This run uses the IHP SG13G2 PDK with a modified .lib file. The gates' delay, capacitance and power values were changed, so the results differ from those of the original IHP SG13G2. The other PDK files (.lef, .gds, wire RC) are unchanged.

[src/rtl/sub8u_approx_pipe.sv]
// rtl/sub8u_approx_pipe.sv - two-stage approximate 8-bit unsigned subtractor with error statistics
// High bits are subtracted exactly; the low APPROX_LSB bits pass A through, with no borrow.
module sub8u_approx_pipe #(
   parameter int APPROX_LSB = 2
) (
   input  logic        clk,
   input  logic        rst_n,
   input  logic [7:0]  A,
   input  logic [7:0]  B,
   input  logic        in_valid,
   output logic        in_ready,
   output logic [8:0]  O,
   output logic        out_valid,
   input  logic        out_ready,
   input  logic        stats_clr,
   output logic [7:0]  err_max,
   output logic [23:0] err_sum,
   output logic [15:0] err_cnt
);

   localparam logic [7:0] LOW_MASK = 8'((16'd1 << APPROX_LSB) - 16'd1);

   logic        r_s1_valid;
   logic [7:0]  r_s1_a;
   logic [7:0]  r_s1_b;
   logic [8:0]  r_s1_hdiff;
   logic        r_s2_valid;
   logic [8:0]  r_o;
   logic [7:0]  r_err;
   logic [7:0]  r_max;
   logic [23:0] r_sum;
   logic [15:0] r_cnt;

   logic        w_s2_load;
   logic        w_s1_load;
   logic        w_in_xfer;
   logic        w_out_xfer;
   logic [7:0]  w_ah;
   logic [7:0]  w_bh;
   logic [8:0]  w_hdiff;
   logic [8:0]  w_o;
   logic [8:0]  w_e;
   logic [8:0]  w_d9;
   logic [7:0]  w_err;
   logic [24:0] w_sum_next;

   assign w_s2_load  = !r_s2_valid || out_ready;
   assign w_s1_load  = !r_s1_valid || w_s2_load;
   assign in_ready   = rst_n && w_s1_load;
   assign out_valid  = rst_n && r_s2_valid;
   assign w_in_xfer  = in_valid && in_ready;
   assign w_out_xfer = out_valid && out_ready;

   // High-part difference only; its 9-bit result shifted by k is the (9-k)-bit field O[8:k].
   assign w_ah    = A >> APPROX_LSB;
   assign w_bh    = B >> APPROX_LSB;
   assign w_hdiff = {1'b0, w_ah} - {1'b0, w_bh};

   assign w_o = 9'(r_s1_hdiff << APPROX_LSB) | {1'b0, r_s1_a & LOW_MASK};
   assign w_e = {1'b0, r_s1_a} - {1'b0, r_s1_b};
   // True error magnitude is below 2^k <= 128, so 9-bit wraparound arithmetic is exact.
   assign w_d9  = w_o - w_e;
   assign w_err = w_d9[8] ? 8'(8'd0 - w_d9[7:0]) : w_d9[7:0];

   always_ff @(posedge clk) begin
      if (!rst_n) begin
         r_s1_valid <= 1'b0;
         r_s1_a     <= 8'd0;
         r_s1_b     <= 8'd0;
         r_s1_hdiff <= 9'd0;
         r_s2_valid <= 1'b0;
         r_o        <= 9'd0;
         r_err      <= 8'd0;
      end else begin
         if (w_s1_load) begin
            r_s1_valid <= in_valid;
         end
         if (w_in_xfer) begin
            r_s1_a     <= A;
            r_s1_b     <= B;
            r_s1_hdiff <= w_hdiff;
         end
         if (w_s2_load) begin
            r_s2_valid <= r_s1_valid;
         end
         if (w_s2_load && r_s1_valid) begin
            r_o   <= w_o;
            r_err <= w_err;
         end
      end
   end

   assign w_sum_next = {1'b0, r_sum} + {17'd0, r_err};

   always_ff @(posedge clk) begin
      if (!rst_n || stats_clr) begin
         r_max <= 8'd0;
         r_sum <= 24'd0;
         r_cnt <= 16'd0;
      end else if (w_out_xfer) begin
         r_cnt <= (r_cnt == 16'hFFFF) ? r_cnt : r_cnt + 16'd1;
         r_sum <= w_sum_next[24] ? 24'hFF_FFFF : w_sum_next[23:0];
         if (r_err > r_max) begin
            r_max <= r_err;
         end
      end
   end

   assign O       = r_o;
   assign err_max = r_max;
   assign err_sum = r_sum;
   assign err_cnt = r_cnt;

endmodule

[config.mk]
export PLATFORM = ihp-sg13g2
export DESIGN_NAME = sub8u_approx_pipe
export DESIGN_NICKNAME = d
export VERILOG_FILES = /design/src/rtl/sub8u_approx_pipe.sv
export SDC_FILE = /design/constraint.sdc
export NUM_CORES = 1
export LEC_CHECK = 0
export BUFFER_PORTS_ARGS = -buffer_cell sg13g2_buf_4
export CORE_MARGIN = 17
export CORE_UTILIZATION = 37
export CTS_BUF_LIST = sg13g2_buf_4
export CTS_CLUSTER_DIAMETER = 150
export DETAILED_ROUTE_END_ITERATION = 12
export LIB_FILES = /design/modified/sg13g2_stdcell_typ_1p20V_25C.lib
export SYNTH_ARGS = -nofsm -noshare
export SYNTH_HDL_FRONTEND = slang
export SYNTH_SLANG_ARGS = --single-unit
[constraint.sdc]
create_clock -name clk -period 3.3 [get_ports clk]
set_clock_uncertainty 0.15 [all_clocks]
set_input_delay 0.66 -clock clk [delete_from_list [all_inputs] [get_ports clk]]
set_output_delay 0.66 -clock clk [all_outputs]
set_load 0.01 [all_outputs]
[ihp-sg13g2_excerpts/config.mk]
# From ihp-sg13g2/config.mk (excerpt)
# The design's config.mk overrides what is set with ?=.
export DONT_USE_CELLS += \
sg13g2_lgcp_1 \
sg13g2_sighold \
sg13g2_slgcp_1 \
sg13g2_dfrbp_2
export CORE_MARGIN ?= 17.5
export PLACE_DENSITY ?= 0.65
export MIN_ROUTING_LAYER    ?= Metal2
export MAX_ROUTING_LAYER    ?= Metal5
[ihp-sg13g2_excerpts/tech.lef]
# From ihp-sg13g2/lef/sg13g2_tech.lef (excerpt)
LAYER Metal1
  TYPE ROUTING ;
  DIRECTION HORIZONTAL ;
  PITCH 0.42 ;
  WIDTH 0.16 ;
END Metal1
LAYER Metal2
  TYPE ROUTING ;
  DIRECTION VERTICAL ;
  PITCH 0.48 ;
  WIDTH 0.20 ;
END Metal2
LAYER Metal3
  TYPE ROUTING ;
  DIRECTION HORIZONTAL ;
  PITCH 0.42 ;
  WIDTH 0.20 ;
END Metal3
LAYER Metal4
  TYPE ROUTING ;
  DIRECTION VERTICAL ;
  PITCH 0.48 ;
  WIDTH 0.20 ;
END Metal4
LAYER Metal5
  TYPE ROUTING ;
  DIRECTION HORIZONTAL ;
  PITCH 0.42 ;
  WIDTH 0.20 ;
END Metal5
# From ihp-sg13g2/lef/sg13g2_stdcell.lef (excerpt)
SITE CoreSite
  CLASS CORE ;
  SIZE 0.48 BY 3.78 ;
END CoreSite
[ihp-sg13g2_excerpts/setRC.tcl]
# From ihp-sg13g2/setRC.tcl (excerpt)
# kohm/um and pF/um, for estimates until the routed wires are extracted.
set_layer_rc -layer Metal2 -resistance 2.53519E-03 -capacitance 1.69121E-04
set_layer_rc -layer Metal3 -resistance 1.54329E-03 -capacitance 1.82832E-04
set_layer_rc -layer Metal4 -resistance 6.31424E-04 -capacitance 1.66454E-04
set_layer_rc -layer Metal5 -resistance 6.84051E-04 -capacitance 8.57431E-05
set_wire_rc -signal -resistance 2.07259E-03 -capacitance 1.73072E-04
set_wire_rc -clock -resistance 2.48603E-03 -capacitance 1.44812E-04
[ihp-sg13g2_excerpts/modified/cells.lib]
/* Modified .lib (not the original IHP SG13G2 values) */
/* Excerpt of the modified library that the flow read. Cells: for some kinds of gate, the type with
   the most total area after synthesis (run 1). Some cells of the worst setup path after synthesis
   (run 1) are included. Delay tables are given for some arcs of that path, cut to the rows and
   columns near its slews and loads. Of an arc's conditions, only those that set its delay on the
   path are kept. The other tables are samples, cut to their first index points. Everything else is
   left out. */
/* /design/modified/sg13g2_stdcell_typ_1p20V_25C.lib (modified) */
library (sg13g2_stdcell_typ_1p20V_25C) {
  delay_model : table_lookup;
  capacitive_load_unit (1,pf);
  leakage_power_unit : "1pW";
  time_unit : "1ns";
  voltage_unit : "1V";
  nom_voltage : 1.2;
  power_lut_template (POWER_7x7ds1) {
    variable_1 : input_transition_time;
    variable_2 : total_output_net_capacitance;
  }
  lu_table_template (TIMING_DELAY_7x7ds1) {
    variable_1 : input_net_transition;
    variable_2 : total_output_net_capacitance;
  }
  power_lut_template (passive_POWER_7x1ds1) {
    variable_1 : input_transition_time;
  }
  cell (sg13g2_a21oi_1) {
    area : 9.072;
    cell_leakage_power : 73.2653;
    pin (Y) {
      direction : "output";
      function : "!((A1*A2)+B1)";
      max_capacitance : 0.3;
    }
    pin (A1) {
      direction : "input";
      capacitance : 0.00271253;
      rise_capacitance : 0.00268733;
      fall_capacitance : 0.00273773;
    }
    pin (A2) {
      direction : "input";
      capacitance : 0.00274454;
      rise_capacitance : 0.00278624;
      fall_capacitance : 0.00270284;
    }
    pin (B1) {
      direction : "input";
      capacitance : 0.00259046;
      rise_capacitance : 0.00265392;
      fall_capacitance : 0.00252701;
    }
  }
  cell (sg13g2_a221oi_1) {
    area : 14.5152;
    pin (Y) {
      direction : "output";
      function : "!((A1*A2)+(B1*B2)+C1)";
      max_capacitance : 0.3;
      timing () {
        related_pin : "B1";
        timing_sense : negative_unate;
        timing_type : combinational;
        when : "(A1 * !A2 * B2 * !C1)";
        cell_rise (TIMING_DELAY_7x7ds1) {
          index_1 ("0.0186, 0.0966");
          index_2 ("0.001, 0.0234");
          values ( \
            "0.104025, 0.322893", \
            "0.133094, 0.355286" \
          );
        }
      }
    }
    pin (A1) {
      direction : "input";
      capacitance : 0.0026699;
      rise_capacitance : 0.00264712;
      fall_capacitance : 0.00269266;
    }
    pin (A2) {
      direction : "input";
      capacitance : 0.00270222;
      rise_capacitance : 0.00274568;
      fall_capacitance : 0.00265877;
    }
    pin (B1) {
      direction : "input";
      capacitance : 0.00263208;
      rise_capacitance : 0.00262459;
      fall_capacitance : 0.00263956;
    }
    pin (B2) {
      direction : "input";
      capacitance : 0.00271853;
      rise_capacitance : 0.00277672;
      fall_capacitance : 0.00266035;
    }
    pin (C1) {
      direction : "input";
      capacitance : 0.00257031;
      rise_capacitance : 0.00264003;
      fall_capacitance : 0.00250059;
    }
  }
  cell (sg13g2_and2_1) {
    area : 9.072;
    cell_leakage_power : 83.9421;
    pin (X) {
      direction : "output";
      function : "(A*B)";
      max_capacitance : 0.3;
    }
    pin (A) {
      direction : "input";
      capacitance : 0.0029748;
      rise_capacitance : 0.00297691;
      fall_capacitance : 0.00297267;
    }
    pin (B) {
      direction : "input";
      capacitance : 0.00296726;
      rise_capacitance : 0.00302971;
      fall_capacitance : 0.00290481;
    }
  }
  cell (sg13g2_and4_1) {
    area : 14.5152;
    pin (X) {
      direction : "output";
      function : "(A*B*C*D)";
      max_capacitance : 0.3;
      timing () {
        related_pin : "B";
        timing_sense : positive_unate;
        timing_type : combinational;
        cell_fall (TIMING_DELAY_7x7ds1) {
          index_1 ("0.0186, 0.0966");
          index_2 ("0.001, 0.0234");
          values ( \
            "0.0531508, 0.0975621", \
            "0.0820289, 0.127226" \
          );
        }
      }
    }
    pin (A) {
      direction : "input";
      capacitance : 0.00277263;
      rise_capacitance : 0.00275699;
      fall_capacitance : 0.00278827;
    }
    pin (B) {
      direction : "input";
      capacitance : 0.00292007;
      rise_capacitance : 0.0029604;
      fall_capacitance : 0.00287973;
    }
    pin (C) {
      direction : "input";
      capacitance : 0.00291469;
      rise_capacitance : 0.00296591;
      fall_capacitance : 0.00286347;
    }
    pin (D) {
      direction : "input";
      capacitance : 0.00292401;
      rise_capacitance : 0.00298627;
      fall_capacitance : 0.00286173;
    }
  }
  cell (sg13g2_buf_1) {
    area : 7.2576;
    cell_leakage_power : 73.9124;
    pin (X) {
      direction : "output";
      function : "A";
      max_capacitance : 0.3;
    }
    pin (A) {
      direction : "input";
      capacitance : 0.00291977;
      rise_capacitance : 0.00295762;
      fall_capacitance : 0.00288192;
    }
  }
  cell (sg13g2_buf_4) {
    area : 14.5152;
    pin (X) {
      direction : "output";
      function : "A";
      max_capacitance : 1.2;
      timing () {
        related_pin : "A";
        timing_sense : positive_unate;
        timing_type : combinational;
        cell_fall (TIMING_DELAY_7x7ds1) {
          index_1 ("0.0186, 0.0966");
          index_2 ("0.001, 0.0936, 0.156");
          values ( \
            "0.0786802, 0.159574, 0.204194", \
            "0.125805, 0.207969, 0.252787" \
          );
        }
      }
    }
    pin (A) {
      direction : "input";
      capacitance : 0.00477577;
      rise_capacitance : 0.00497837;
      fall_capacitance : 0.00457319;
    }
  }
  cell (sg13g2_dfrbpq_1) {
    area : 48.9888;
    cell_leakage_power : 474.78;
    pin (Q) {
      direction : "output";
      function : "IQ";
      max_capacitance : 0.3;
      timing () {
        related_pin : "CLK";
        timing_sense : non_unate;
        timing_type : rising_edge;
        cell_rise (TIMING_DELAY_7x7ds1) {
          index_1 ("0.0186, 0.0966");
          index_2 ("0.001, 0.0234, 0.039");
          values ( \
            "0.206332, 0.292454, 0.349631", \
            "0.255926, 0.342807, 0.400137" \
          );
        }
      }
    }
    pin (CLK) {
      direction : "input";
      capacitance : 0.00279738;
      rise_capacitance : 0.00299904;
      fall_capacitance : 0.0025621;
      internal_power () {
        rise_power (passive_POWER_7x1ds1) {
          index_1 ("0.0186, 0.0966");
          values ( \
            "0.0058548, 0.00565007" \
          );
        }
      }
    }
    pin (D) {
      direction : "input";
      capacitance : 0.00143382;
      rise_capacitance : 0.00142363;
      fall_capacitance : 0.00144402;
    }
    pin (RESET_B) {
      direction : "input";
      capacitance : 0.00513753;
      rise_capacitance : 0.00514756;
      fall_capacitance : 0.00512916;
    }
    ff (IQ,IQN) {
      clear : "RESET_B'";
      clocked_on : "CLK";
      next_state : "D";
    }
  }
  cell (sg13g2_inv_1) {
    area : 5.4432;
    cell_leakage_power : 66.1534;
    pin (Y) {
      direction : "output";
      function : "!(A)";
      max_capacitance : 0.3;
      timing () {
        related_pin : "A";
        timing_sense : negative_unate;
        timing_type : combinational;
        cell_rise (TIMING_DELAY_7x7ds1) {
          index_1 ("0.0186, 0.0966, 0.174");
          index_2 ("0.001, 0.0234, 0.039");
          values ( \
            "0.0197421, 0.081501, 0.123012", \
            "0.0382401, 0.122284, 0.165448", \
            "0.0474809, 0.154589, 0.202788" \
          );
        }
      }
    }
    pin (A) {
      direction : "input";
      capacitance : 0.00260938;
      rise_capacitance : 0.00265647;
      fall_capacitance : 0.0025623;
    }
  }
  cell (sg13g2_mux2_1) {
    area : 18.144;
    cell_leakage_power : 258.656;
    pin (X) {
      direction : "output";
      function : "(!S*A0)+(S*A1)";
      max_capacitance : 0.3;
      timing () {
        related_pin : "A0";
        timing_sense : positive_unate;
        timing_type : combinational;
        cell_rise (TIMING_DELAY_7x7ds1) {
          index_1 ("0.0186, 0.0966, 0.174");
          index_2 ("0.001, 0.0234, 0.039");
          values ( \
            "0.0987584, 0.187037, 0.242526", \
            "0.143152, 0.231846, 0.287456", \
            "0.173361, 0.263172, 0.31896" \
          );
        }
      }
    }
    pin (A0) {
      direction : "input";
      capacitance : 0.00294738;
      rise_capacitance : 0.00299239;
      fall_capacitance : 0.00290236;
    }
    pin (A1) {
      direction : "input";
      capacitance : 0.00305769;
      rise_capacitance : 0.00310251;
      fall_capacitance : 0.00301286;
    }
    pin (S) {
      direction : "input";
      capacitance : 0.00535333;
      rise_capacitance : 0.00540239;
      fall_capacitance : 0.00530427;
    }
  }
  cell (sg13g2_nand3_1) {
    area : 9.072;
    cell_leakage_power : 86.313;
    pin (Y) {
      direction : "output";
      function : "!(A*B*C)";
      max_capacitance : 0.3;
      timing () {
        related_pin : "A";
        timing_sense : negative_unate;
        timing_type : combinational;
        cell_rise (TIMING_DELAY_7x7ds1) {
          index_1 ("0.0186, 0.0966, 0.174");
          index_2 ("0.001, 0.0234, 0.039");
          values ( \
            "0.0199825, 0.069722, 0.103448", \
            "0.0384495, 0.103247, 0.138058", \
            "0.0476131, 0.129888, 0.16871" \
          );
        }
      }
      internal_power () {
        related_pin : "C";
        rise_power (POWER_7x7ds1) {
          index_1 ("0.0186, 0.0966");
          index_2 ("0.001, 0.0234, 0.039");
          values ( \
            "0.0012806, 0.00128709, 0.00126552", \
            "0.001165, 0.001229, 0.00122584" \
          );
        }
      }
    }
    pin (A) {
      direction : "input";
      capacitance : 0.00339813;
      rise_capacitance : 0.00344057;
      fall_capacitance : 0.00335568;
    }
    pin (B) {
      direction : "input";
      capacitance : 0.0035512;
      rise_capacitance : 0.00367559;
      fall_capacitance : 0.0034268;
    }
    pin (C) {
      direction : "input";
      capacitance : 0.00351542;
      rise_capacitance : 0.00365829;
      fall_capacitance : 0.00337255;
    }
  }
  cell (sg13g2_nor2_1) {
    area : 7.2576;
    cell_leakage_power : 67.168;
    pin (Y) {
      direction : "output";
      function : "!(A+B)";
      max_capacitance : 0.3;
      timing () {
        related_pin : "A";
        timing_sense : negative_unate;
        timing_type : combinational;
        cell_rise (TIMING_DELAY_7x7ds1) {
          index_1 ("0.0186, 0.0966");
          index_2 ("0.001, 0.0234");
          values ( \
            "0.0553712, 0.22825", \
            "0.086606, 0.269333" \
          );
        }
      }
    }
    pin (A) {
      direction : "input";
      capacitance : 0.00343597;
      rise_capacitance : 0.00340376;
      fall_capacitance : 0.00346817;
    }
    pin (B) {
      direction : "input";
      capacitance : 0.00329854;
      rise_capacitance : 0.00338183;
      fall_capacitance : 0.00321523;
    }
  }
  cell (sg13g2_o21ai_1) {
    area : 9.072;
    cell_leakage_power : 115.242;
    pin (Y) {
      direction : "output";
      function : "!((A1+A2)*B1)";
      max_capacitance : 0.3;
      timing () {
        related_pin : "A2";
        timing_sense : negative_unate;
        timing_type : combinational;
        cell_rise (TIMING_DELAY_7x7ds1) {
          index_1 ("0.0186, 0.0966");
          index_2 ("0.001, 0.0234");
          values ( \
            "0.0584838, 0.216364", \
            "0.0878974, 0.251992" \
          );
        }
      }
      internal_power () {
        related_pin : "B1";
        rise_power (POWER_7x7ds1) {
          index_1 ("0.0186, 0.0966, 0.174");
          index_2 ("0.001, 0.0234");
          values ( \
            "0.00108747, 0.00141724", \
            "0.000988987, 0.00126568", \
            "0.0010842, 0.0011728" \
          );
        }
      }
    }
    pin (A1) {
      direction : "input";
      capacitance : 0.00414701;
      rise_capacitance : 0.00426094;
      fall_capacitance : 0.00403307;
    }
    pin (A2) {
      direction : "input";
      capacitance : 0.00410894;
      rise_capacitance : 0.00433887;
      fall_capacitance : 0.003879;
    }
    pin (B1) {
      direction : "input";
      capacitance : 0.00394784;
      rise_capacitance : 0.00405853;
      fall_capacitance : 0.00383716;
    }
  }
  cell (sg13g2_or4_1) {
    area : 14.5152;
    cell_leakage_power : 104.252;
    pin (X) {
      direction : "output";
      function : "(A+B+C+D)";
      max_capacitance : 0.3;
      timing () {
        related_pin : "B";
        timing_sense : positive_unate;
        timing_type : combinational;
        cell_fall (TIMING_DELAY_7x7ds1) {
          index_1 ("0.0186, 0.0966, 0.174");
          index_2 ("0.001, 0.0234");
          values ( \
            "0.250228, 0.370196", \
            "0.286834, 0.407019", \
            "0.314167, 0.435193" \
          );
        }
      }
    }
    pin (A) {
      direction : "input";
      capacitance : 0.00266549;
      rise_capacitance : 0.00267905;
      fall_capacitance : 0.00265192;
    }
    pin (B) {
      direction : "input";
      capacitance : 0.00257206;
      rise_capacitance : 0.00260822;
      fall_capacitance : 0.00253592;
    }
    pin (C) {
      direction : "input";
      capacitance : 0.00253832;
      rise_capacitance : 0.00259083;
      fall_capacitance : 0.00248582;
    }
    pin (D) {
      direction : "input";
      capacitance : 0.00245376;
      rise_capacitance : 0.00256117;
      fall_capacitance : 0.00234635;
    }
  }
  cell (sg13g2_tiehi) {
    area : 7.2576;
    cell_leakage_power : 30.1944;
    pin (L_HI) {
      direction : "output";
      function : "1";
    }
  }
  cell (sg13g2_xnor2_1) {
    area : 14.5152;
    cell_leakage_power : 186.976;
    pin (Y) {
      direction : "output";
      function : "!(A^B)";
      max_capacitance : 0.3;
      timing () {
        related_pin : "B";
        timing_sense : positive_unate;
        timing_type : combinational;
        when : "A";
        cell_fall (TIMING_DELAY_7x7ds1) {
          index_1 ("0.0186, 0.0966, 0.174, 0.3294");
          index_2 ("0.001, 0.0234, 0.039");
          values ( \
            "0.0546743, 0.124024, 0.172377", \
            "0.0790081, 0.150192, 0.198712", \
            "0.0948085, 0.166872, 0.215375", \
            "0.117462, 0.191531, 0.23991" \
          );
        }
      }
      timing () {
        related_pin : "B";
        timing_sense : non_unate;
        timing_type : combinational;
        cell_fall (TIMING_DELAY_7x7ds1) {
          index_1 ("0.0186, 0.0966, 0.174, 0.3294");
          index_2 ("0.001, 0.0234");
          values ( \
            "0.0317067, 0.104156", \
            "0.0513233, 0.131911", \
            "0.0633254, 0.155558", \
            "0.0788135, 0.194582" \
          );
        }
      }
    }
    pin (A) {
      direction : "input";
      capacitance : 0.00522826;
      rise_capacitance : 0.00525913;
      fall_capacitance : 0.0051974;
    }
    pin (B) {
      direction : "input";
      capacitance : 0.00473213;
      rise_capacitance : 0.00475194;
      fall_capacitance : 0.00471232;
    }
  }
}
# results with the modified .lib
The excerpt's cells in the synthesized netlist (run 1)
{"cell": "dfrbpq_1", "n": 90, "area_um2": 4409.0}
{"cell": "nand3_1", "n": 64, "area_um2": 580.6}
{"cell": "o21ai_1", "n": 64, "area_um2": 580.6}
{"cell": "xnor2_1", "n": 38, "area_um2": 551.6}
{"cell": "a21oi_1", "n": 58, "area_um2": 526.2}
{"cell": "nor2_1", "n": 49, "area_um2": 355.6}
{"cell": "inv_1", "n": 42, "area_um2": 228.6}
{"cell": "buf_1", "n": 28, "area_um2": 203.2}
{"cell": "a221oi_1", "n": 13, "area_um2": 188.7}
{"cell": "and2_1", "n": 16, "area_um2": 145.2}
{"cell": "and4_1", "n": 6, "area_um2": 87.1}
{"cell": "or4_1", "n": 4, "area_um2": 58.1}
{"cell": "buf_4", "n": 3, "area_um2": 43.5}
{"cell": "mux2_1", "n": 1, "area_um2": 18.1}
{"cell": "tiehi", "n": 1, "area_um2": 7.3}
{"cell": "other types (15)", "n": 173, "area_um2": 1659.9}
{"cell": "all cells", "n": 650, "area_um2": 9643.3}

Worst setup path after synthesis (run 1), arc by arc
Ideal clock, no wire load.
{"block": "synth_path_start", "kind": "reg2reg", "launch_clk_at_ns": 0.0000}
{"cell": "dfrbpq_1", "pins": "CLK to Q", "edges": "rise to rise", "input_slew_ns": 0.0000, "load_pF": 0.0164, "cell_delay_ns": 0.2536, "t_out_ns": 0.2536}
{"cell": "xnor2_1", "pins": "A to Y", "edges": "rise to fall", "input_slew_ns": 0.1007, "load_pF": 0.0047, "cell_delay_ns": 0.0725, "t_out_ns": 0.3262}
{"cell": "xnor2_1", "pins": "B to Y", "edges": "fall to fall", "input_slew_ns": 0.0416, "load_pF": 0.0046, "cell_delay_ns": 0.0730, "t_out_ns": 0.3992}
{"cell": "buf_4", "pins": "A to X", "edges": "fall to fall", "input_slew_ns": 0.0409, "load_pF": 0.0310, "cell_delay_ns": 0.1185, "t_out_ns": 0.5176}
{"cell": "o21ai_1", "pins": "A2 to Y", "edges": "fall to rise", "input_slew_ns": 0.0489, "load_pF": 0.0050, "cell_delay_ns": 0.0984, "t_out_ns": 0.6160}
{"cell": "buf_4", "pins": "A to X", "edges": "rise to rise", "input_slew_ns": 0.0893, "load_pF": 0.0234, "cell_delay_ns": 0.1602, "t_out_ns": 0.7763}
{"cell": "a21oi_1", "pins": "A2 to Y", "edges": "rise to fall", "input_slew_ns": 0.0540, "load_pF": 0.0060, "cell_delay_ns": 0.0859, "t_out_ns": 0.8622}
{"cell": "a221oi_1", "pins": "B1 to Y", "edges": "fall to rise", "input_slew_ns": 0.0679, "load_pF": 0.0034, "cell_delay_ns": 0.1464, "t_out_ns": 1.0086}
{"cell": "buf_2", "pins": "A to X", "edges": "rise to rise", "input_slew_ns": 0.1252, "load_pF": 0.0186, "cell_delay_ns": 0.1639, "t_out_ns": 1.1726}
{"cell": "a221oi_1", "pins": "B2 to Y", "edges": "rise to fall", "input_slew_ns": 0.0665, "load_pF": 0.0061, "cell_delay_ns": 0.0993, "t_out_ns": 1.2718}
{"cell": "or4_1", "pins": "A to X", "edges": "fall to fall", "input_slew_ns": 0.1047, "load_pF": 0.0079, "cell_delay_ns": 0.3329, "t_out_ns": 1.6047}
{"cell": "a221oi_1", "pins": "A1 to Y", "edges": "fall to rise", "input_slew_ns": 0.0797, "load_pF": 0.0096, "cell_delay_ns": 0.2252, "t_out_ns": 1.8300}
{"cell": "xnor2_1", "pins": "B to Y", "edges": "rise to fall", "input_slew_ns": 0.2059, "load_pF": 0.0046, "cell_delay_ns": 0.0820, "t_out_ns": 1.9120}
{"cell": "buf_4", "pins": "A to X", "edges": "fall to fall", "input_slew_ns": 0.0448, "load_pF": 0.0286, "cell_delay_ns": 0.1188, "t_out_ns": 2.0307}
{"cell": "or4_1", "pins": "B to X", "edges": "fall to fall", "input_slew_ns": 0.0469, "load_pF": 0.0029, "cell_delay_ns": 0.2736, "t_out_ns": 2.3043}
{"cell": "and4_1", "pins": "B to X", "edges": "fall to fall", "input_slew_ns": 0.0580, "load_pF": 0.0014, "cell_delay_ns": 0.0686, "t_out_ns": 2.3729}
{"block": "synth_path_end", "t_arrival_ns": 2.3729, "required_ns": 2.9966, "slack_ns": 0.6237}

# results with the modified .lib
==> qor.csv, run 1 <==
metric,value,unit
status,"complete, but fails checks",
violations,max-fanout violations,
clockRootBuffer,buf_4,
taps,0,
cts.sinks,90,
synthCells,650,
cp.arrival,2960,ps
diodes,0,
hp-class,reg2reg,
end_kind,flop,
gp_congestion,0.510,
grt_max_degree,17,
crit_required,3410,ps
rows,42,
irDropWorstVdd,11.2,mV
cts_hold_buf,0,
initial_utilization,37.8,%
cap_violations,0,
drive_gt1_share,11.5,%
critical_path_class,reg2reg,
synth.largest_area_cell,dfrbpq_1,
fin_nets,857,
cts.repair.resized,0,
yosysUniqueCellTypes,30,
tns,0,ps
fmax,350,MHz
cts-htree-levels,4,
io_pins,80,
first_pass_iters,4,
layout-area-overhead-vs-synth,21.2,%
drtIter0Drc,188,
fin_crit_sh,86.5,%
hpwl,14100,um
wl_metal3,7980,um
route.top_layer_used,Metal5,
die-area,38200,sq um
finalMaxSlewViolations,0,
cts_max_path_buffers,2,
synth_common_cells,"dfrbpq_1, nand3_1, o21ai_1",
power,1.52,mW
tightestPinTransition,476,ps
avgSynthCellArea,14.8,sq um
fp.dieH,195,um
antenna_left,0,
drc,0,
gr-usage-all-layers,6.37,%
wl_metal2,9520,um
clock_latency,410,ps
crit_fanout,7,
slew_headroom,81.0,%
seq_area_frac_synth,45.7,%
wl_metal4,146,um
grt_overflow,0,
drv_fanout,1,
synthTopCellsByArea,"dfrbpq_1, nand3_1, o21ai_1, xnor2_1, a21oi_1",
yosysMostFrequentCell,dfrbpq_1,
synth_warnings,1,
p_leak,513,nW
die_w,195,um
cts_made_buffers,17,
rsz0062_at_grt,false,
startpoint_type,flop,
grt_pass1_wl,28800,um
cts_tree,built,
wl_per_cell,21.0,um
powerDensity,130,nW/um^2
fin_crit,2850,ps
antenna_found_initial,0,
path_clk_slew,60,ps
synth-main-ff-cell,dfrbpq_1,
coreArea,25500,sq um
hold_viol,0,
synthDominantCellAreaShare,45.7,%
setup_viol,0,
detail_route.wirelength,17700,um
via_count,4672,
cts_setup_buffers,0,
grt_pass1_vias,4714,
portBuffers,79,
synth-seq-cells,90,
viasPerCell,5.56,
syn-cell-area,9640,sq um
-- registers in the layout (all words and copies together), names as in the netlist --
name,count
err_cnt,16
r_s2_valid,1
r_s1_b,8
r_s1_hdiff,7
err_sum,24
r_s1_a,8
O,9
err_max,8
r_err,8
r_s1_valid,1
-- metrics by stage --
stage / cells / worst slack (ps) / util (%) / area, sq um / hold slack, ps
floorplan: 739 / 624 / - / 10300 / 180
global placement: 817 / 549 / 44.7 / 11400 / 190
detailed placement: 817 / 473 / 44.7 / 11400 / 213
CTS: 840 / 470 / 45.8 / 11700 / 236
global route: 840 / 201 / 45.8 / 11700 / 230
finish: 840 / 446 / 45.8 / 11700 / 232
-- area by class of cell --
class | instances | area (sq um)
Clock inverter | 6 | 32.7
Tie cell | 90 | 653
Fill cell | 1600 | 13800
Clock buffer | 17 | 247
Sequential cell | 90 | 4410
Timing Repair Buffer | 110 | 1370
Inverter | 42 | 229
Multi-Input combinational cell | 485 | 4740
-- metal layers --
layer,vias to the layer above,global-route usage (%)
Metal4,2,0
Metal3,24,10.3
Metal5,-,0
Metal1,2606,-
Metal2,2040,15.8
-- worst max-delay path, cell delays in order (launching register included) --
cell	delay, ps
dfrbpq_1	300
xnor2_1	80
xnor2_1	80
o21ai_1	280
a21oi_1	170
a221oi_1	260
a221oi_1	170
or4_1	350
a221oi_1	250
xnor2_1	240
buf_1	200
a21o_1	140
nand3_1	40
-- cells by family after synthesis --
group | Yosys count | share of synthesized area, %
AND/OR/NAND/NOR | 279 | 25.5
AO/OA/AOI/OAI | 153 | 15.7
flip-flops | 90 | 45.7
other | 1 | 0.0753
multiplexers | 1 | 0.188
buffers and inverters | 74 | 5.02
XOR/XNOR | 52 | 7.83
-- cell usage in the layout, fill, tap and decap left out --
cell type and count:
buf_1 31, nor4_2 1, nand2_1 60, nand2b_1 16, dfrbpq_1 90, nor4_1 5, nand3b_1 1, mux2_1 1
and3_1 4, nor2_1 49, or2_1 6, o21ai_1 64, nand3_1 64, a21oi_1 58, and4_1 6, and2_1 16
xor2_1 14, buf_4 96, nand4_1 8, xnor2_1 38, a221oi_1 13, or3_1 4, or4_1 4, nor3_1 21
tiehi 90, nor2b_1 14, inv_1 48, a22oi_1 6, a21o_1 12
-- worst paths after layout --
| check | from | to | slack (ps) | cells after the start |
|---|---|---|---|---|
| worst max-delay path | r_s1_b[3]$_SDFFE_PN0P_ | r_err[5]$_SDFFE_PN0P_ | 450 | 12 |
| worst min-delay path | r_s1_a[6]$_SDFFE_PN0P_ | r_s1_a[6]$_SDFFE_PN0P_ | 230 | 2 |
| worst max register to register | r_s1_b[3]$_SDFFE_PN0P_ | r_err[5]$_SDFFE_PN0P_ | 450 | 12 |
| worst min register to register | r_s1_a[6]$_SDFFE_PN0P_ | r_s1_a[6]$_SDFFE_PN0P_ | 230 | 2 |
-- where the power goes --
group,internal (mW),total (mW),switching (mW)
registers,0.805,0.844,0.0389
clock network,0.115,0.368,0.253
logic,0.0836,0.304,0.221
total,1.00,1.52,0.512
Power figures use the tool's default switching activity.
==> run 2: changes to the inputs <==
--- a/config.mk
+++ b/config.mk
@@ -12,6 +12,7 @@
 export CTS_CLUSTER_DIAMETER = 150
 export DETAILED_ROUTE_END_ITERATION = 12
 export LIB_FILES = /design/modified/sg13g2_stdcell_typ_1p20V_25C.lib
+export PLACE_DENSITY_LB_ADDON = 0.1
 export SYNTH_ARGS = -nofsm -noshare
 export SYNTH_HDL_FRONTEND = slang
 export SYNTH_SLANG_ARGS = --single-unit
# results with the modified .lib
==> run 2 against run 1 <==
  * The flow still finishes with violations (max-fanout violations)
  * Cell area hardly changed
  * Hold slack worse by 12 ps
  * Total power is essentially flat
  * First-iteration DRC count is 37% higher
  * Global-route usage about the same
  * Combinational power is essentially flat
  * Count of clock-buffer cells in the layout stayed put
  * Critical path type unchanged
  * Highest routed layer unchanged
==> qor.csv, run 2 (synthesis results as in run 1) <==
metric,value,unit,change
cts.sinks,90,,unchanged
fmax,328,MHz,-6.4%
hp-start,r_s1_a[0]$_SDFFE_PN0P_,,
gr-usage-all-layers,6.40,%,+0.035 points
cts_made_buffers,17,,unchanged
cts_setup_buffers,0,,unchanged
wl_metal2,10400,um,+8.9%
antenna_found_initial,0,,unchanged
worstReg2RegEnd,r_err[5]$_SDFFE_PN0P_,,
coreArea,25500,sq um,unchanged
cap_violations,0,,unchanged
cts.repair.resized,0,,unchanged
cts_max_path_buffers,2,,unchanged
combPwrFrac,20.0,%,about the same
drtIter0Drc,257,,+37%
cts_tree,built,,
startpoint_type,flop,,
antenna_left,0,,unchanged
fin_crit,3050,ps,+195 ps
cpLargestDelayFamily,compound AO/OA/AOI/OAI gates,,
rsz0062_at_grt,false,,
design_area,11700,sq um,about the same
min_to,r_s1_a[0]$_SDFFE_PN0P_,,
route.top_layer_used,Metal5,,
p_sw_share,33.9,%,+0.10 points
cp-startpoint,r_s1_b[3]$_SDFFE_PN0P_,,
wl_per_cell,21.5,um,+2.3%
cp_num_buf_inv,1,,unchanged
worstRegToRegCells,12,,unchanged
gp_congestion,0.507,,-0.65%
grt_max_degree,17,,unchanged
ff2ff_setup_slack,250,ps,-190 ps
die-area,38200,sq um,unchanged
fin_nets,856,,-0.12%
clockRootBuffer,buf_4,,
first_pass_iters,4,,unchanged
wl_metal3,7320,um,-8.3%
placed_area,11400,sq um,about the same
slew_headroom,81.1,%,+0.085 points
fin_crit_sh,92.4,%,+5.9 points
timing.final.ws_setup,251,ps,-195 ps
status,"complete, but fails checks",,
diodes,0,,unchanged
viasPerCell,5.65,,+1.5%
initial_utilization,37.8,%,unchanged
hpwl,14400,um,+2.3%
taps,0,,unchanged
place_ws,287,ps,-185 ps
fp.dieH,195,um,unchanged
clkPwrFrac,24.3,%,about the same
cts-htree-levels,4,,unchanged
powerDensity,130,nW/um^2,+0.15%
path_clk_slew,70,ps,about the same
drv_fanout,1,,unchanged
mostFrequentLayoutCell,buf_4,,
r2r_start,r_s1_b[3]$_SDFFE_PN0P_,,
die_w,195,um,unchanged
end_kind,flop,,
via_count,4738,,+1.4%
irDropWorstVdd,1.63,mV,-86%
critical_path_class,reg2reg,,
tightestPinTransition,474,ps,-2.12 ps
drc,0,,unchanged
detail_route.wirelength,18000,um,+2.2%
rows,42,,unchanged
layout-area-overhead-vs-synth,21.1,%,about the same
slowest_delay,400,ps,+50 ps
grt_overflow,0,,unchanged
path_cells,xnor2_1 > xnor2_1 > o21ai_1 > a21oi_1 > a221oi_1 > a221oi_1 > or4_1 > a221oi_1 > xnor2_1 > buf_1 > a21o_1 > nand3_1,,
cts_hold_buf,0,,unchanged
tns,0,ps,unchanged
crit_fanout,7,,unchanged
crit_required,3430,ps,+20 ps
wl_metal4,339,um,+130%
hold_viol,0,,unchanged
io_pins,80,,unchanged
portBuffers,79,,unchanged
largest_register_ffs,24,,unchanged
power.net_switching,0.514,mW,+0.39%
whs_path_depth,2,,unchanged
cell_internal_pwr,1.00,mW,about the same
setup_viol,0,,unchanged
drive_gt1_share,11.6,%,+0.014 points
finalMaxSlewViolations,0,,unchanged
seq_power_share,55.7,%,about the same
grt_pass1_vias,4625,,-1.9%
layout_common_cells,"buf_4, dfrbpq_1, tiehi, nand3_1, o21ai_1",,
clock_latency,420,ps,about the same
hp-class,reg2reg,,
p_leak,512,nW,about the same
violations,max-fanout violations,,
cp_slowest_cell,a221oi_1,,
cp.arrival,3180,ps,+220 ps
grt_pass1_wl,29000,um,+0.48%
## run 2: changes by cell type in the layout (fill, tap and decap cells not counted), sizes merged
cell  before  now
buf      127  126
## run 2: cell type report
cell class,count,area (sq um)
Timing Repair Buffer,109,1360
Clock inverter,6,32.7
Clock buffer,17,247
Tie cell,90,653
Multi-Input combinational cell,485,4740
Fill cell,1601,13900
Inverter,42,229
Sequential cell,90,4410
## run 2: power groups by stage
stage	logic, mW	clock network, mW	registers (mW)
after CTS	0.303	0.396	0.844
final	0.304	0.369	0.844
after global placement	0.294	0	0.858
after detailed placement	0.303	0	0.860
after floorplan	0.242	0	0.844
after global routing	0.348	0.433	0.848
## run 2: how the worst max path moves through the flow
stage,to,slack [ps],cells past startpoint
final,r_err[5]$_SDFFE_PN0P_,250,12
after floorplan,r_err[3]$_SDFFE_PN0P_,620,15
after global routing,r_err[5]$_SDFFE_PN0P_,10,12
after global placement,r_err[7]$_SDFFE_PN0P_,400,12
after CTS,r_err[7]$_SDFFE_PN0P_,280,12
after detailed placement,r_err[7]$_SDFFE_PN0P_,290,11
## run 2: layer usage
| layer | GRT usage [%] | up-vias |
|---|---|---|
| Metal5 | 0 | - |
| Metal4 | 0 | 2 |
| Metal3 | 9.44 | 66 |
| Metal2 | 17.1 | 2069 |
| Metal1 | - | 2601 |
## run 2: tightest hold or removal path, stage by stage (launching register included)
cell and delay [ps]:
dfrbpq_1 250, nand3_1 40, o21ai_1 40
## run 2: metrics by stage
stage	hold slack [ps]	instances	total power [mW]	util (%)
6_report	220	839	1.52	45.7
5_1_grt	233	839	1.63	45.7
4_1_cts	228	839	1.54	45.7
3_5_place_dp	204	816	1.16	44.6
3_3_place_gp	198	816	1.15	44.6
2_1_floorplan	180	739	1.09	-
==> run 3: changes to the inputs <==
--- a/config.mk
+++ b/config.mk
@@ -6,7 +6,6 @@
 export NUM_CORES = 1
 export LEC_CHECK = 0
 export BUFFER_PORTS_ARGS = -buffer_cell sg13g2_buf_4
-export CORE_MARGIN = 17
 export CORE_UTILIZATION = 37
 export CTS_BUF_LIST = sg13g2_buf_4
 export CTS_CLUSTER_DIAMETER = 150
# results with the modified .lib
==> run 3 against run 2 <==
  * The flow still finishes with violations (max-fanout violations)
  * Core utilization rose by 0.14 points
  * Sequential cell count did not move
  * Die area rose by 1.0%
  * Via count fell by 0.23%
  * Critical path depth rose by 1
  * Non-clock buffer count rose by 5
  * Sequential power barely moved
  * Critical path type unchanged
  * Critical endpoint is now r_err[4]$_SDFFE_PN0P_
==> qor.csv, run 3 (synthesis results as in run 1) <==
metric,value,unit,change
io_pins,80,,unchanged
hold_viol,0,,unchanged
status,"complete, but fails checks",,
drc,0,,unchanged
viasPerCell,5.60,,-0.82%
cell_internal_pwr,1.00,mW,+0.21%
rsz0062_at_grt,false,,
cts_made_buffers,17,,unchanged
drive_gt1_share,11.5,%,-0.068 points
clock_latency,420,ps,about the same
rows,42,,unchanged
fmax,335,MHz,+2.2%
crit_required,3420,ps,about the same
die_w,196,um,+0.51%
hp-class,reg2reg,,
cp_num_buf_inv,2,,+1
cpLargestDelayFamily,compound AO/OA/AOI/OAI gates,,
irDropWorstVdd,2.07,mV,+27%
fin_crit,2980,ps,-65.9 ps
mostFrequentLayoutCell,buf_4,,
largest_register_ffs,24,,unchanged
path_cells,xnor2_1 > xnor2_1 > buf_1 > nand2_1 > a21oi_1 > a221oi_1 > a221oi_1 > or4_1 > a221oi_1 > xnor2_1 > buf_1 > a21o_1 > nand3_1,,
drv_fanout,1,,unchanged
taps,0,,unchanged
wl_per_cell,21.4,um,-0.53%
p_sw_share,33.9,%,+0.068 points
portBuffers,79,,unchanged
gr-usage-all-layers,6.40,%,about the same
crit_fanout,8,,+1
violations,max-fanout violations,,
grt_pass1_wl,29200,um,+0.79%
via_count,4727,,-0.23%
holdWs,227,ps,+6.62 ps
end_kind,flop,,
critical_path_class,reg2reg,,
fin_crit_sh,90.4,%,-2.0 points
cap_violations,0,,unchanged
die-area,38600,sq um,+1.0%
gp_congestion,0.505,,-0.36%
grt_max_degree,17,,unchanged
tns,0,ps,unchanged
clockRootBuffer,buf_4,,
hpwl,14400,um,+0.36%
clkPwrFrac,24.1,%,-0.2 points
cp.arrival,3100,ps,-80 ps
seq_power_share,55.4,%,-0.3 points
grt_pass1_vias,4805,,+3.9%
diodes,0,,unchanged
cts_tree,built,,
p_leak,512,nW,about the same
tightestPinTransition,457,ps,-16.9 ps
antenna_left,0,,unchanged
cts-htree-levels,4,,unchanged
first_pass_iters,4,,unchanged
initial_utilization,37.8,%,unchanged
slowest_delay,360,ps,-40 ps
cts_max_path_buffers,2,,unchanged
wl_metal3,7400,um,+1.1%
startpoint_type,flop,,
wl_metal4,483,um,+42%
detail_route.wirelength,18100,um,about the same
layout-area-overhead-vs-synth,21.5,%,
cts.sinks,90,,unchanged
cp_slowest_cell,or4_1,,
slew_headroom,81.8,%,+0.67 points
antenna_found_initial,0,,unchanged
drtIter0Drc,239,,-7.0%
cts.repair.resized,0,,unchanged
fp.dieH,196,um,+0.51%
power.net_switching,0.517,mW,+0.52%
powerDensity,130,nW/um^2,about the same
wl_metal2,10200,um,-2.0%
fin_nets,861,,+0.58%
setup_viol,0,,unchanged
finalMaxSlewViolations,0,,unchanged
path_clk_slew,60,ps,about the same
layout_common_cells,"buf_4, dfrbpq_1, tiehi, nand3_1, o21ai_1",,
combPwrFrac,20.4,%,+0.4 points
coreArea,25500,sq um,unchanged
grt_overflow,0,,unchanged
fillers,1594,,-0.44%
## run 3: cell count changes in the layout (fill, tap and decap cells not counted)
cell	previous run	this run
buf_1	30	35
## run 3: path summary, 6_finish.rpt
path,from,end,slack (ps),cells past startpoint
max reg2reg,r_s1_b[3]$_SDFFE_PN0P_,r_err[4]$_SDFFE_PN0P_,320,13
max,r_s1_b[3]$_SDFFE_PN0P_,r_err[4]$_SDFFE_PN0P_,320,13
min reg2reg,r_s1_a[1]$_SDFFE_PN0P_,r_s1_a[1]$_SDFFE_PN0P_,230,2
min,r_s1_a[1]$_SDFFE_PN0P_,r_s1_a[1]$_SDFFE_PN0P_,230,2
## run 3: cell type report
type	instances	area, sq um	share of cell area (%)
multi-input combinational	485	4740	40.5
tie	90	653	5.58
inverter	42	229	1.95
clock inverter	6	32.7	0.279
timing repair buffer	114	1400	12.0
sequential	90	4410	37.6
clock buffer	17	247	2.11
## run 3: stage by stage
| stage | utilization (%) | std cells | setup slack [ps] | power, mW | instance area, sq um |
|---|---|---|---|---|---|
| floorplan | - | 739 | 624 | 1.09 | 10300 |
| global placement | 44.7 | 818 | 411 | 1.15 | 11400 |
| detailed placement | 44.7 | 818 | 262 | 1.16 | 11400 |
| CTS | 45.8 | 841 | 228 | 1.54 | 11700 |
| global route | 45.9 | 844 | 79.0 | 1.63 | 11700 |
| finish | 45.9 | 844 | 317 | 1.52 | 11700 |
## run 3: what timing repair did
action                                  4_1_cts  5_1_grt
endpoints found under the setup margin        0        4
hold buffers                                  0        0
setup buffers                                 0        3
## run 3: metal layers
metal	GRT usage, %	vias up	part of all wire, %
Metal5	0	-	0
Metal2	16.4	2027	56
Metal1	-	2617	-
Metal3	9.81	83	41
Metal4	0.149	0	2.7
## run 3: tightest hold or removal path: stages (launching register included)
cell	delay, ps
dfrbpq_1	260
nand3_1	40
o21ai_1	40
## run 3: power by group through the flow
stage / logic [mW] / registers (mW) / clock network (mW)
after CTS: 0.307 / 0.844 / 0.392
after global routing: 0.353 / 0.849 / 0.430
after global placement: 0.294 / 0.858 / 0
after detailed placement: 0.306 / 0.859 / 0
final: 0.311 / 0.843 / 0.367
after floorplan: 0.242 / 0.844 / 0
